===== config.mk =====
export PLATFORM = asap7
export DESIGN_NAME = mul_sequencer_flat
export DESIGN_NICKNAME = d
export VERILOG_FILES = /design/src/rtl/mul_sequencer_if.sv /design/src/rtl/mul_sequencer.sv /design/src/flat_wrapper.sv
export SDC_FILE = /design/constraint.sdc
export NUM_CORES = 1
export LEC_CHECK = 0
export BUFFER_PORTS_ARGS = -buffer_cell BUFx2_ASAP7_75t_R
export CORE_UTILIZATION = 50
export CORNER = TC
export CTS_CLUSTER_DIAMETER = 10
export DETAILED_ROUTE_END_ITERATION = 8
export GPL_ROUTABILITY_DRIVEN = 0
export PLACE_DENSITY = 0.79
export SYNTH_ARGS = -nofsm -noshare
export SYNTH_HDL_FRONTEND = slang
export SYNTH_SLANG_ARGS = --single-unit
export TNS_END_PERCENT = 20

===== constraint.sdc =====
# times in ps, capacitances in fF
create_clock -name clk -period 662 [get_ports clk]
set_input_delay 132.4 -clock clk [delete_from_list [all_inputs] [get_ports clk]]
set_output_delay 132.4 -clock clk [all_outputs]
set_load 10 [all_outputs]

===== src/rtl/mul_sequencer_if.sv =====
// EX-stage multiply handshake: instruction/operands in, stall/done/result back.
// Latency: n/a (wires only).  Backpressure: stall is driven by the sequencer.
interface mul_sequencer_if #(
    parameter int WIDTH = 64
);
    logic             start;
    logic [3:0]       ALUCtl;
    logic [WIDTH-1:0] a;
    logic [WIDTH-1:0] b;
    logic             flush;
    logic             stall;
    logic             done;
    logic [WIDTH-1:0] result;

    modport master (
        output start, ALUCtl, a, b, flush,
        input  stall, done, result
    );

    modport slave (
        input  start, ALUCtl, a, b, flush,
        output stall, done, result
    );
endinterface


===== src/rtl/mul_sequencer.sv =====
// Iterative shift-add MUL sequencer for the EX stage, STEP multiplier bits per cycle.
// Latency: max(1, ceil(bitlen(b)/STEP)) busy cycles, done pulse the cycle after.
// Backpressure: combinational stall in accept and BUSY cycles; flush squashes.
module mul_sequencer #(
    parameter int         WIDTH   = 64,
    parameter int         STEP    = 1,
    parameter logic [3:0] ALU_MUL = 4'b1010
) (
    input logic            clk,
    input logic            rst_n,
    mul_sequencer_if.slave bus
);
    localparam int NUM_STEPS = WIDTH / STEP;
    localparam int CNT_W     = (NUM_STEPS > 1) ? $clog2(NUM_STEPS) : 1;
    localparam logic [CNT_W-1:0] LAST_CNT = CNT_W'(NUM_STEPS - 1);

    typedef enum logic [1:0] {
        IDLE = 2'd0,
        BUSY = 2'd1,
        DONE = 2'd2
    } state_e;

    state_e           state_q, state_d;
    logic [WIDTH-1:0] acc_q, acc_d;
    logic [WIDTH-1:0] mcand_q, mcand_d;
    logic [WIDTH-1:0] mplier_q, mplier_d;
    logic [WIDTH-1:0] result_q, result_d;
    logic [CNT_W-1:0] cnt_q, cnt_d;
    logic             done_q, done_d;

    logic             accept;
    logic [WIDTH-1:0] partial;
    logic [WIDTH-1:0] acc_sum;
    logic [WIDTH-1:0] mplier_shift;

    assign accept = bus.start & (bus.ALUCtl == ALU_MUL) & ~bus.flush
                  & ((state_q == IDLE) | (state_q == DONE));

    // Partial product of the multiplicand with the low STEP multiplier bits.
    always_comb begin
        partial = '0;
        for (int i = 0; i < STEP; i++) begin
            if (mplier_q[i]) begin
                partial = partial + (mcand_q << i);
            end
        end
    end

    assign acc_sum      = acc_q + partial;
    assign mplier_shift = mplier_q >> STEP;

    always_comb begin
        state_d  = state_q;
        acc_d    = acc_q;
        mcand_d  = mcand_q;
        mplier_d = mplier_q;
        cnt_d    = cnt_q;
        result_d = result_q;
        done_d   = 1'b0;
        if (bus.flush) begin
            state_d = IDLE;
        end else begin
            case (state_q)
                IDLE, DONE: begin
                    if (accept) begin
                        acc_d    = '0;
                        mcand_d  = bus.a;
                        mplier_d = bus.b;
                        cnt_d    = '0;
                        state_d  = BUSY;
                    end else begin
                        state_d  = IDLE;
                    end
                end
                BUSY: begin
                    acc_d    = acc_sum;
                    mcand_d  = mcand_q << STEP;
                    mplier_d = mplier_shift;
                    cnt_d    = cnt_q + 1'b1;
                    // Finish early once no multiplier bits remain to retire.
                    if ((cnt_q == LAST_CNT) || (mplier_shift == '0)) begin
                        state_d  = DONE;
                        result_d = acc_sum;
                        done_d   = 1'b1;
                    end
                end
                default: state_d = IDLE;
            endcase
        end
    end

    always_ff @(posedge clk or negedge rst_n) begin
        if (!rst_n) begin
            state_q  <= IDLE;
            acc_q    <= '0;
            mcand_q  <= '0;
            mplier_q <= '0;
            result_q <= '0;
            cnt_q    <= '0;
            done_q   <= 1'b0;
        end else begin
            state_q  <= state_d;
            acc_q    <= acc_d;
            mcand_q  <= mcand_d;
            mplier_q <= mplier_d;
            result_q <= result_d;
            cnt_q    <= cnt_d;
            done_q   <= done_d;
        end
    end

    assign bus.stall  = ~bus.flush & (accept | (state_q == BUSY));
    assign bus.done   = done_q;
    assign bus.result = result_q;
endmodule


===== src/flat_wrapper.sv =====
// flat-port wrapper written by rule: the top's interface ports become plain ports
module mul_sequencer_flat 
#(
    parameter int         WIDTH   = 64,
    parameter int         STEP    = 1,
    parameter logic [3:0] ALU_MUL = 4'b1010
)
  (clk, rst_n, bus_start, bus_ALUCtl, bus_a, bus_b, bus_flush, bus_stall, bus_done, bus_result);
  mul_sequencer_if #(.WIDTH(WIDTH)) bus_i ();
  input logic clk;
  input logic rst_n;
  input wire logic [$bits(bus_i.start)-1:0] bus_start;
  input wire logic [$bits(bus_i.ALUCtl)-1:0] bus_ALUCtl;
  input wire logic [$bits(bus_i.a)-1:0] bus_a;
  input wire logic [$bits(bus_i.b)-1:0] bus_b;
  input wire logic [$bits(bus_i.flush)-1:0] bus_flush;
  output wire logic [$bits(bus_i.stall)-1:0] bus_stall;
  output wire logic [$bits(bus_i.done)-1:0] bus_done;
  output wire logic [$bits(bus_i.result)-1:0] bus_result;
  assign bus_i.start = bus_start;
  assign bus_i.ALUCtl = bus_ALUCtl;
  assign bus_i.a = bus_a;
  assign bus_i.b = bus_b;
  assign bus_i.flush = bus_flush;
  assign bus_stall = bus_i.stall;
  assign bus_done = bus_i.done;
  assign bus_result = bus_i.result;
  mul_sequencer #(.WIDTH(WIDTH), .STEP(STEP), .ALU_MUL(ALU_MUL)) u_core (.clk(clk), .rst_n(rst_n), .bus(bus_i));
endmodule

==> results of run 1 <==
-- placed cells by master (no fill, tap or decap), drive strengths merged, types with 4 or more instances in the layout --
| cell type | count |
|---|---|
| OA21 | 113 |
| NOR3 | 14 |
| AND4 | 33 |
| XNOR2 | 169 |
| AOI21 | 181 |
| OR3 | 129 |
| NAND2 | 157 |
| OA222 | 4 |
| AND3 | 84 |
| OR2 | 105 |
| MAJ | 54 |
| OA211 | 157 |
| AND5 | 12 |
| NOR2 | 95 |
| OAI22 | 18 |
| DFFASRHQN | 265 |
| OA22 | 13 |
| NAND3 | 7 |
| INV | 206 |
| OR5 | 50 |
| AO22 | 12 |
| AND2 | 61 |
| BUF | 249 |
| AO32 | 4 |
| XOR2 | 6 |
| AO31 | 4 |
| CKINVDC | 9 |
| AO211 | 8 |
| OR4 | 72 |
| AO221 | 9 |
| AO33 | 23 |
| OAI21 | 43 |
| AO21 | 141 |
| TIEHI | 265 |
| AOI211 | 8 |
-- stage by stage --
step	total power, W	hold slack [ps]	worst slack, ps	utilization, %	cells
2_1_floorplan	0.00261	57.6	1.09	-	2760
3_3_place_gp	0.00275	59.1	124	53.2	2987
3_5_place_dp	0.00278	60.7	116	53.2	2987
4_1_cts	0.00322	45.2	100	54.7	3023
5_1_grt	0.00335	43.9	77.8	54.8	3024
6_report	0.00325	43.4	59.3	54.8	3024
-- routing by layer --
layer | share of wire [%] | track usage [%] | vias up | wire (um)
M7 | 0 | 0 | - | 0
M6 | 0.12 | 0 | 0 | 9
M5 | 2.9 | 2.19 | 8 | 225
M4 | 12 | 2.46 | 249 | 952
M3 | 50 | 24.4 | 2016 | 3860
M2 | 34 | 28.6 | 14000 | 2630
M1 | - | - | 9109 | -
-- worst paths after layout --
path / cells past startpoint / startpoint / to / slack (ps)
min in group clk: 1 / u_core.mplier_q[33] / u_core.mplier_q[33] / 60
max in group asynchronous: 2 / rst_n / u_core.mcand_q[45] / 455
setup reg to reg: 10 / u_core.mplier_q[0] / u_core.acc_q[61] / 59
hold reg to reg: 1 / u_core.mplier_q[33] / u_core.mplier_q[33] / 60
hold / removal: 1 / rst_n / u_core.bus.result[12] / 43
setup / recovery: 10 / u_core.mplier_q[0] / u_core.acc_q[61] / 59
-- flip-flops by register name, summed over array words and instances (netlist names) --
name,cells
u_core.mplier_q,64
u_core.bus.done,1
u_core.mcand_q,64
u_core.bus.result,64
u_core.acc_q,64
u_core.state_q,2
u_core.cnt_q,6
-- cell families after synthesis --
kind of cell | synth area share, %
other | 0.0134
adder cells (fa/ha/maj) | 2.24
AO/OA/AOI/OAI | 26.4
XOR/XNOR | 8.67
flip-flops | 30.9
buffers and inverters | 8.28
AND/OR/NAND/NOR | 23.5
-- worst register-to-register path, delay by kind of cell, from the launching register on --
kind                      cells  stage delay [ps]
AOI/OAI and AO/OA             6              211
and+or+nand+nor               2              187
buffers and inverters         1               55
DFF                           1               95
xor gates and xnor gates      1               25
-- cell type report --
type | instances | area (um2) | share of cell area, %
tie cells | 265 | 11.6 | 3.28
well taps | 236 | 6.88 | 1.95
multi-input cells | 1794 | 198 | 56.0
flip-flops and latches | 265 | 100 | 28.4
inverters | 203 | 8.95 | 2.53
clock buffers | 24 | 6.65 | 1.88
repair buffers | 225 | 17.8 | 5.05
clock inverters | 12 | 3.40 | 0.960
-- power breakdown --
| group | internal (W) | leakage, nW | switching [W] |
|---|---|---|---|
| Sequential | 0.000570 | 45.4 | 0.000300 |
| Combinational | 0.00103 | 212 | 0.000908 |
| Clock | 0.000228 | 12.8 | 0.000215 |
==> metrics.md, run 1 <==
| Metric | Value |
|---|---|
| Max incr delay on CP | `95 ps` |
| Minimum clock period after layout | `603 ps` |
| Fin. Hold Viols | `0` |
| CP max FO | `100` |
| Worst Setup End Kind | `flop` |
| Core outline area | `around 650 um2` |
| FFs w/ async S/R, synth | `100%` |
| DPL Wire Length | `5.60 mm` |
| Gr usage total | `11.8%` |
| Avg WL per Cell | `2.54 um` |
| H-Tree Depth | `1` |
| Post-Route WL | `approximately 7.7 mm` |
| Vias per Instance | `about 8.4` |
| DRC viols | `0` |
| Clock Latency Late Sink | `99 ps` |
| Worst-path clk slew | `between 15 and 20 ps` |
| Leading area contributor after synthesis | `DFFASRHQNx1` |
| CTS root buf | `BUFx8` |
| CP top delay family | `compound AO/OA/AOI/OAI gates` |
| VDD IR max | `just over 3000 uV` |
| Power Dens Cells | `9190 mW/mm2` |
| Max Cap Viol | `0` |
| Register bit count reported by yosys | `265` |
| Share of cells above drive strength 1 | `a little over a third` |
| Top-area cell type share of the netlist area | `30.9%` |
| Vias in the first global route | `around 23000` |
| CTS tree | `done` |
| CTS hold repair buffers | `0` |
| Post-synth top flop | `DFFASRHQNx1` |
| Final setup viols | `0` |
| Routed vias | `25400` |
| Slowest cell on the critical path | `DFFASRHQNx1` |
| Design area | `354 um2` |
| P_leak | `270 nW` |
| Count of pins over their slew limit | `0` |
| Mapped Cells | `roughly 2500` |
| Die ar. | `757 um2` |
| Status | `completed` |
| Max-slew headroom | `between 10% and 20%` |
| Ant. Diodes | `0` |
| Critical Path RT | `724 ps` |
| Distinct cell type count after synthesis | `46` |
| Avg Cell Area, Syn | `0.130 um2` |
| Hold WC Path Type | `input port to async pin` |
| Port Buffers | `roughly 200` |
| Max Clock Skew | `14.5 ps` |
| Most frequent cells after synthesis | `DFFASRHQNx1, BUFx2, INVx1` |
| Max frequency | `around 1700 MHz` |
| DR pass1 iterations | `4` |
| Final #Nets | `roughly 2900` |
| Synth Warn # | `1` |
| Die Ht | `27.5 um` |
| Crit share post-route | `91.0%` |
| Number of buffer and inverter stages on the critical path | `1` |
| Ports | `202` |
| Tightest Pin Transition | `~260 ps` |
| Initial DRC count | `819` |
| Pin count of the biggest net entering global routing | `145` |
| Setup crit start kind | `flop` |
| FILL cells | `3298` |
| Worst-path cell chain | `BUFx10 > OR5x1 > AO33x2 > OR5x1 > AO31x2 > OA211x2 > OA221x2 > OA21x2 > XNOR2x1 > OAI22x1` |
| Total CTS buffers | `20` |
| CTS Buffer Depth | `3` |
| Global-route wire length before repair | `11.9 mm` |
| ANT nets after route | `0` |
| P&R area growth vs syn | `8.70%` |
| Post-DP Area | `343 um2` |
| RSZ-0062 raised after global routing | `false` |
| Setup TNS | `0 ps` |
| Setup CP Type | `flop to flop` |
| Leading post-synthesis cells by cell area | `DFFASRHQNx1, XNOR2x2, AOI21x1` |
| CP Data Arrival Time | `between 600 and 700 ps` |
| Die width | `27.5 um` |
| Synthesized cell area | `~330 um2` |
| Count leader, synth | `DFFASRHQNx1` |
| Clock sink count | `265` |
| Initial Util | `50.4%` |
| Sequential share of the synthesized area | `30.9%` |
| Row count | `94` |
| Most frequent CP cell | `OR5x1` |
| Cts repair resizes | `0` |
| Grt ovf | `0` |
| Post CTS Setup Buffer Count | `0` |
Power figures use the tool's default switching activity.
==> run 2, diff against run 1 <==
CELL_PAD_IN_SITES_DETAIL_PLACEMENT = 0   (was default)
CELL_PAD_IN_SITES_GLOBAL_PLACEMENT = 1   (was default)
CORE_UTILIZATION = 44   (was 50)
PLACE_DENSITY = 0.85   (was 0.79)
RECOVER_POWER = 100   (was default)
==> run 2 against run 1 <==
The run now ends with max-capacitance violations, max-slew violations unresolved. Hold slack better by 15 ps. Global-route usage is 1.1 points lower. Count of clock-buffer cells in the layout is 2 higher. Highest routed layer is now M5. Core utilization is 6.5 points lower. Cell area is 0.19% higher. Critical endpoint is now u_core.bus.result[31]. Flip-flop and latch count stayed put. Via count is 0.49% lower.
==> metrics.md, run 2 (synthesis gave the netlist of run 1 again) <==
| Metric | Value |
|---|---|
| Clock Power Share | `14.7% (+1.1 points)` |
| Initial DRC count | `685 (-16%)` |
| Ant. Diodes | `0 (unchanged)` |
| M2 Use GR | `26.1% (-2.5 points)` |
| Total CTS buffers | `22 (+10%)` |
| M4 WL | `856 um (-10%)` |
| Global-route wire length before repair | `12.1 mm (+1.4%)` |
| Count of pins over their slew limit | `499 (+499)` |
| Placed insts | `2998 (+0.37%)` |
| Die width | `29.2 um (+6.1%)` |
| CTS tree | `done` |
| M3 usage | `21.6% (-2.8 points)` |
| Routed vias | `25300 (-0.49%)` |
| Worst r2r dst | `u_core.bus.result[31]` |
| Final #Nets | `2911 (unchanged)` |
| Reg2reg start | `u_core.state_q[0]` |
| Post CTS Setup Buffer Count | `0 (unchanged)` |
| DRT M2 WL | `2.93 mm (+11%)` |
| Vias in the first global route | `22200 (-2.1%)` |
| Cts repair resizes | `0 (unchanged)` |
| Post-Route WL | `7.91 mm (+2.9%)` |
| Fin worst setup slack | `76.1 ps (+16.9 ps)` |
| Critical Path RT | `733 ps (+8 ps)` |
| P_leak | `272 nW (+0.55%)` |
| Clock Latency Late Sink | `99 ps (about the same)` |
| R2R cell count | `9 (-1)` |
| Vias per Instance | `8.31 (-1.0%)` |
| Grt ovf | `0 (unchanged)` |
| Tightest Pin Transition | `587 ps (+322 ps)` |
| Avg WL per Cell | `2.60 um (+2.4%)` |
| Row count | `100 (+6.4%)` |
| Sw Share | `43.6% (-0.20 points)` |
| Crit share post-route | `88.5% (-2.5 points)` |
| Setup TNS | `0 ps (unchanged)` |
| ANT nets after route | `0 (unchanged)` |
| Max-slew headroom | `-83.3% (-100 points)` |
| Pin count of the biggest net entering global routing | `131 (-9.7%)` |
| Status | `finished, violations left` |
| M4 GRT Util | `2.42% (-0.046 points)` |
| CP Data Arrival Time | `657 ps (-8 ps)` |
| Minimum clock period after layout | `586 ps (-16.9 ps)` |
| CTS hold repair buffers | `0 (unchanged)` |
| Hold WC Path Type | `input port to flop` |
| DRC viols | `0 (unchanged)` |
| H-Tree Depth | `1 (unchanged)` |
| Ports | `202 (unchanged)` |
| Core outline area | `733 um2 (+14%)` |
| Power Dens Cells | `9290 mW/mm2 (+1.1%)` |
| Die Ht | `29.2 um (+6.1%)` |
| Hold Path Cell Cnt | `2` |
| Gr usage total | `10.7% (-1.1 points)` |
| Combinational power share | `58.8% (-0.8 points)` |
| Fin. Hold Viols | `0 (unchanged)` |
| Net load switching power | `0.00143 W (+0.81%)` |
| Worst-path clk slew | `17 ps (about the same)` |
| Failing checks | `max-capacitance violations, max-slew violations` |
| Worst Setup End Kind | `flop` |
| Hold_sp | `bus_a[0]` |
| Share of cells above drive strength 1 | `35.1% (about the same)` |
| Max Clock Skew | `13.4 ps (-1.14 ps)` |
| FILL cells | `3717 (+13%)` |
| Setup crit start kind | `flop` |
| CP max FO | `60 (-40%)` |
| Final setup viols | `0 (unchanged)` |
| Initial Util | `44.4% (-6.0 points)` |
| DPL Wire Length | `5.68 mm (+1.5%)` |
| P&R area growth vs syn | `8.91%` |
| DR pass1 iterations | `4 (unchanged)` |
| Endpoint, Worst Hold | `u_core.mcand_q[0]` |
| Register-to-register setup slack | `76 ps (+17 ps)` |
| Layer with the highest usage | `M2` |
| Die ar. | `852 um2 (+13%)` |
| Setup CP Type | `flop to flop` |
| Finished Layout Cells | `3041 (+0.56%)` |
| Port Buffers | `201 (unchanged)` |
| DR WL M3 | `3.90 mm (+0.96%)` |
| RSZ-0062 raised after global routing | `false` |
| CTS Buffer Depth | `3 (unchanged)` |
| DP Worst Slack | `127 ps (+10.9 ps)` |
| Clock sink count | `265 (unchanged)` |
| Power share of the sequential group | `26.4% (-0.3 points)` |
| VDD IR max | `3890 uV (+28%)` |
| Design Power | `0.00329 W (+1.3%)` |
| Max Cap Viol | `2 (+2)` |
| Most frequent cells in the layout | `DFFASRHQNx1, TIEHIx1, BUFx2` |
| CTS root buf | `BUFx8` |
| Pint | `0.00186 W (+1.6%)` |
| Max frequency | `1710 MHz (+2.9%)` |
-- run 2: cell types whose count changed in the layout (fill, tap and decap cells not counted), sizes merged --
| cell | before | now |
|---|---|---|
| CKINVDC | 9 | 5 |
| INV | 206 | 212 |
-- run 2: final cells by class --
class	count	area, um2	share of cell area [%]
Inverter	203	8.92	2.52
Sequential cell	265	100	28.3
Multi-Input combinational cell	1794	198	55.9
Tie cell	265	11.6	3.27
Timing Repair Buffer	223	17.6	4.97
Clock inverter	14	3.18	0.897
Clock buffer	26	7.36	2.08
Tap cell	251	7.32	2.07
-- run 2: per-layer routing --
| layer | up-vias | share of wire, % |
|---|---|---|
| M1 | 9109 | - |
| M2 | 14200 | 37 |
| M7 | - | 0 |
| M3 | 1788 | 49 |
| M6 | 0 | 0 |
| M4 | 213 | 11 |
| M5 | 0 | 2.8 |
-- run 2: through the flow --
stage                     utilization, %  hold WS (ps)  cell area [um2]
after CTS                           48.3          48.8              354
after global routing                48.3          51.5              354
after floorplan                        -          57.6              337
final                               48.3          58.0              354
after global placement              46.9          59.1              344
after detailed placement            46.9          60.0              344
-- run 2: worst max-delay path by stage --
stage | cells past startpoint | endpoint | startpoint
3_3_place_gp | 11 | u_core.bus.result[61] | u_core.mplier_q[0]
2_1_floorplan | 21 | u_core.bus.result[60] | u_core.mplier_q[0]
6_report | 9 | u_core.bus.result[31] | u_core.state_q[0]
3_5_place_dp | 11 | u_core.bus.result[61] | u_core.mplier_q[0]
5_1_grt | 9 | u_core.bus.result[31] | u_core.state_q[0]
4_1_cts | 10 | u_core.acc_q[61] | u_core.mplier_q[0]
-- run 2: power groups by stage --
stage          Clock (W)  Combinational (W)  Sequential [W]
2_1_floorplan          0            0.00195        0.000654
3_3_place_gp           0            0.00190        0.000867
3_5_place_dp           0            0.00191        0.000874
4_1_cts         0.000491            0.00192        0.000865
5_1_grt         0.000506            0.00201        0.000885
6_report        0.000485            0.00194        0.000870
-- run 2: critical path, stage by stage, from the launching register on --
cell and delay, ps:
DFFASRHQNx1 68, INVx1 16, NAND2x1 15, BUFx2 107
NOR2x1 46, NAND2x1 28, INVx1 72, BUFx2 113
NAND2x1 42, OA21x2 27
==> run 3, diff against run 2 <==
clock period = 480 ps   (was 662 ps; I/O delays follow)
==> run 3 against run 2 <==
The run ends with max-slew violations, negative setup slack unresolved. Critical endpoint is now u_core.acc_q[61]. Cell area is 5.7% higher. First-iteration DRC count decreased by 2.3%. Total power up 46%. Count of clock-buffer cells in the layout fell by 2.
==> metrics.md, run 3 (synthesis gave the netlist of run 1 again) <==
| Metric | Value |
|---|---|
| Reg2reg start | `u_core.mplier_q[0]` |
| Power share of the sequential group | `22.2% (-4.2 points)` |
| Pin count of the biggest net entering global routing | `131 (unchanged)` |
| Critical Path RT | `539 ps (-193 ps)` |
| DPL Wire Length | `6.18 mm (+8.8%)` |
| M4 WL | `896 um (+4.7%)` |
| Setup crit start kind | `flop` |
| Core outline area | `733 um2 (unchanged)` |
| H-Tree Depth | `1 (unchanged)` |
| Max-slew headroom | `-52.1% (+31 points)` |
| Max Cap Viol | `0 (-2)` |
| Routed vias | `26400 (+4.3%)` |
| DR pass1 iterations | `4 (unchanged)` |
| Die ar. | `852 um2 (unchanged)` |
| DRT M2 WL | `3.07 mm (+4.7%)` |
| Final setup viols | `48 (+48)` |
| Most frequent cells in the layout | `DFFASRHQNx1, TIEHIx1, BUFx2` |
| CTS root buf | `BUFx8` |
| P&R area growth vs syn | `15.1%` |
| CTS Buffer Depth | `3 (unchanged)` |
| Worst Setup End Kind | `flop` |
| Ports | `202 (unchanged)` |
| Max frequency | `1990 MHz (+17%)` |
| P_leak | `305 nW (+12%)` |
| Design Power | `0.00482 W (+46%)` |
| Vias in the first global route | `23400 (+5.7%)` |
| Pint | `0.00277 W (+49%)` |
| Worst-path clk slew | `17 ps (about the same)` |
| VDD IR max | `6730 uV (+73%)` |
| Fin worst setup slack | `-22.5 ps (-98.6 ps)` |
| Clock Power Share | `12.9% (-1.8 points)` |
| Vias per Instance | `8.11 (-2.4%)` |
| CP Data Arrival Time | `562 ps (-95 ps)` |
| Gr usage total | `11.3% (+0.59 points)` |
| Crit share post-route | `105% (+16 points)` |
| Setup TNS | `-395 ps (-395 ps)` |
| CP max FO | `11 (-82%)` |
| RSZ-0062 raised after global routing | `true` |
| R2R cell count | `11 (+2)` |
| Minimum clock period after layout | `502 ps (-83.4 ps)` |
| Status | `finished, violations left` |
| Setup CP Type | `flop to flop` |
| CP startpoint | `u_core.mplier_q[0]` |
| Combinational power share | `64.9% (+6.1 points)` |
| DR WL M3 | `4.16 mm (+6.8%)` |
| Row count | `100 (unchanged)` |
| Die Ht | `29.2 um (unchanged)` |
| CTS tree | `done` |
| Initial DRC count | `669 (-2.3%)` |
| Share of cells above drive strength 1 | `39.8% (+4.8 points)` |
| Die width | `29.2 um (unchanged)` |
| Power Dens Cells | `12900 mW/mm2 (+39%)` |
| Worst r2r dst | `u_core.acc_q[61]` |
| Net load switching power | `0.00205 W (+43%)` |
| Grt ovf | `0 (unchanged)` |
| DRC viols | `0 (unchanged)` |
| Total CTS buffers | `21 (-4.5%)` |
| Initial Util | `44.4% (unchanged)` |
| Final #Nets | `3121 (+7.2%)` |
| DP Worst Slack | `-24.7 ps (-152 ps)` |
| Max Clock Skew | `13.0 ps (-0.401 ps)` |
| Hold WC Path Type | `input port to flop` |
| Clock Latency Late Sink | `97 ps (about the same)` |
| Post-Route WL | `8.33 mm (+5.3%)` |
| Avg WL per Cell | `2.56 um (-1.4%)` |
| Fin. Hold Viols | `0 (unchanged)` |
| Failing checks | `max-slew violations, negative setup slack` |
| Register-to-register setup slack | `-22 ps (-99 ps)` |
| Count of pins over their slew limit | `333 (-33%)` |
| Worst setup path endpoint | `u_core.acc_q[61]` |
| Ant. Diodes | `0 (unchanged)` |
| Global-route wire length before repair | `12.7 mm (+5.2%)` |
| Port Buffers | `201 (unchanged)` |
| Tightest Pin Transition | `487 ps (-99.9 ps)` |
| Sw Share | `42.6% (-0.96 points)` |
| Clock sink count | `265 (unchanged)` |
| Final Util | `51.1% (+2.7 points)` |
| ANT nets after route | `0 (unchanged)` |
[run 3: changes by cell type in the layout (fill, tap and decap cells not counted), sizes merged]
cell and change:
BUF +209
[run 3: stage by stage]
step	std cells	instance area [um2]	hold WS (ps)
floorplan	2760	338	57.6
global placement	3196	362	59.1
detailed placement	3196	362	60.4
CTS	3244	374	16.1
global route	3250	374	17.8
finish	3250	374	23.8
[run 3: timing repair]
| action | in CTS | in global routing |
|---|---|---|
| setup endpoints to repair | 57 | 76 |
| hold endpoints to repair | 2 | 0 |
| cloned | 2 | 3 |
| setup buffers | 7 | 4 |
| pin swaps | 26 | 20 |
| gates resized for setup | 35 | 10 |
| hold buffers | 1 | 0 |
[run 3: how the worst min path moves through the flow]
stage                        start                    end  slack [ps]  cells after the start
6_report                 bus_b[63]    u_core.mplier_q[63]          24                      2
5_1_grt                   bus_a[0]      u_core.mcand_q[0]          18                      2
4_1_cts                      rst_n  u_core.bus.result[10]          16                      2
3_5_place_dp    u_core.mplier_q[9]     u_core.mplier_q[9]          60                      1
3_3_place_gp       u_core.cnt_q[4]        u_core.cnt_q[4]          59                      1
2_1_floorplan  u_core.mplier_q[21]    u_core.mplier_q[21]          58                      1
[run 3: power groups by stage]
stage	clock network [W]	registers [W]	logic [W]
2_1_floorplan	0	0.000903	0.00271
5_1_grt	0.000648	0.00108	0.00324
3_5_place_dp	0	0.00108	0.00303
4_1_cts	0.000628	0.00107	0.00309
3_3_place_gp	0	0.00107	0.00301
6_report	0.000621	0.00107	0.00313
[run 3: worst max-delay path: stages (launching register included)]
cell and delay (ps):
DFFASRHQNx1 66, BUFx3 42, BUFx12f 30, OR5x1 52
AO33x2 47, OR5x1 51, AO31x2 23, OA211x2 42
OA221x2 44, OA21x2 28, XNOR2x1 24, OAI22x1 16
[run 3: area by class of cell]
type                    count  area [um2]
clock buffers              24        6.75
clock inverters            14        2.87
fillers                  3834         359
inverters                 203        8.92
multi-input cells        1794         198
flip-flops and latches    265         100
well taps                 251        7.32
tie cells                 265        11.6
repair buffers            434        38.4
[run 3: layer usage]
| metal | share of wire, % | track usage (%) |
|---|---|---|
| M2 | 37 | 27.5 |
| M3 | 50 | 23.3 |
| M4 | 11 | 2.42 |
| M5 | 2.5 | 1.74 |
| M6 | 0 | 0 |
| M7 | 0 | 0 |
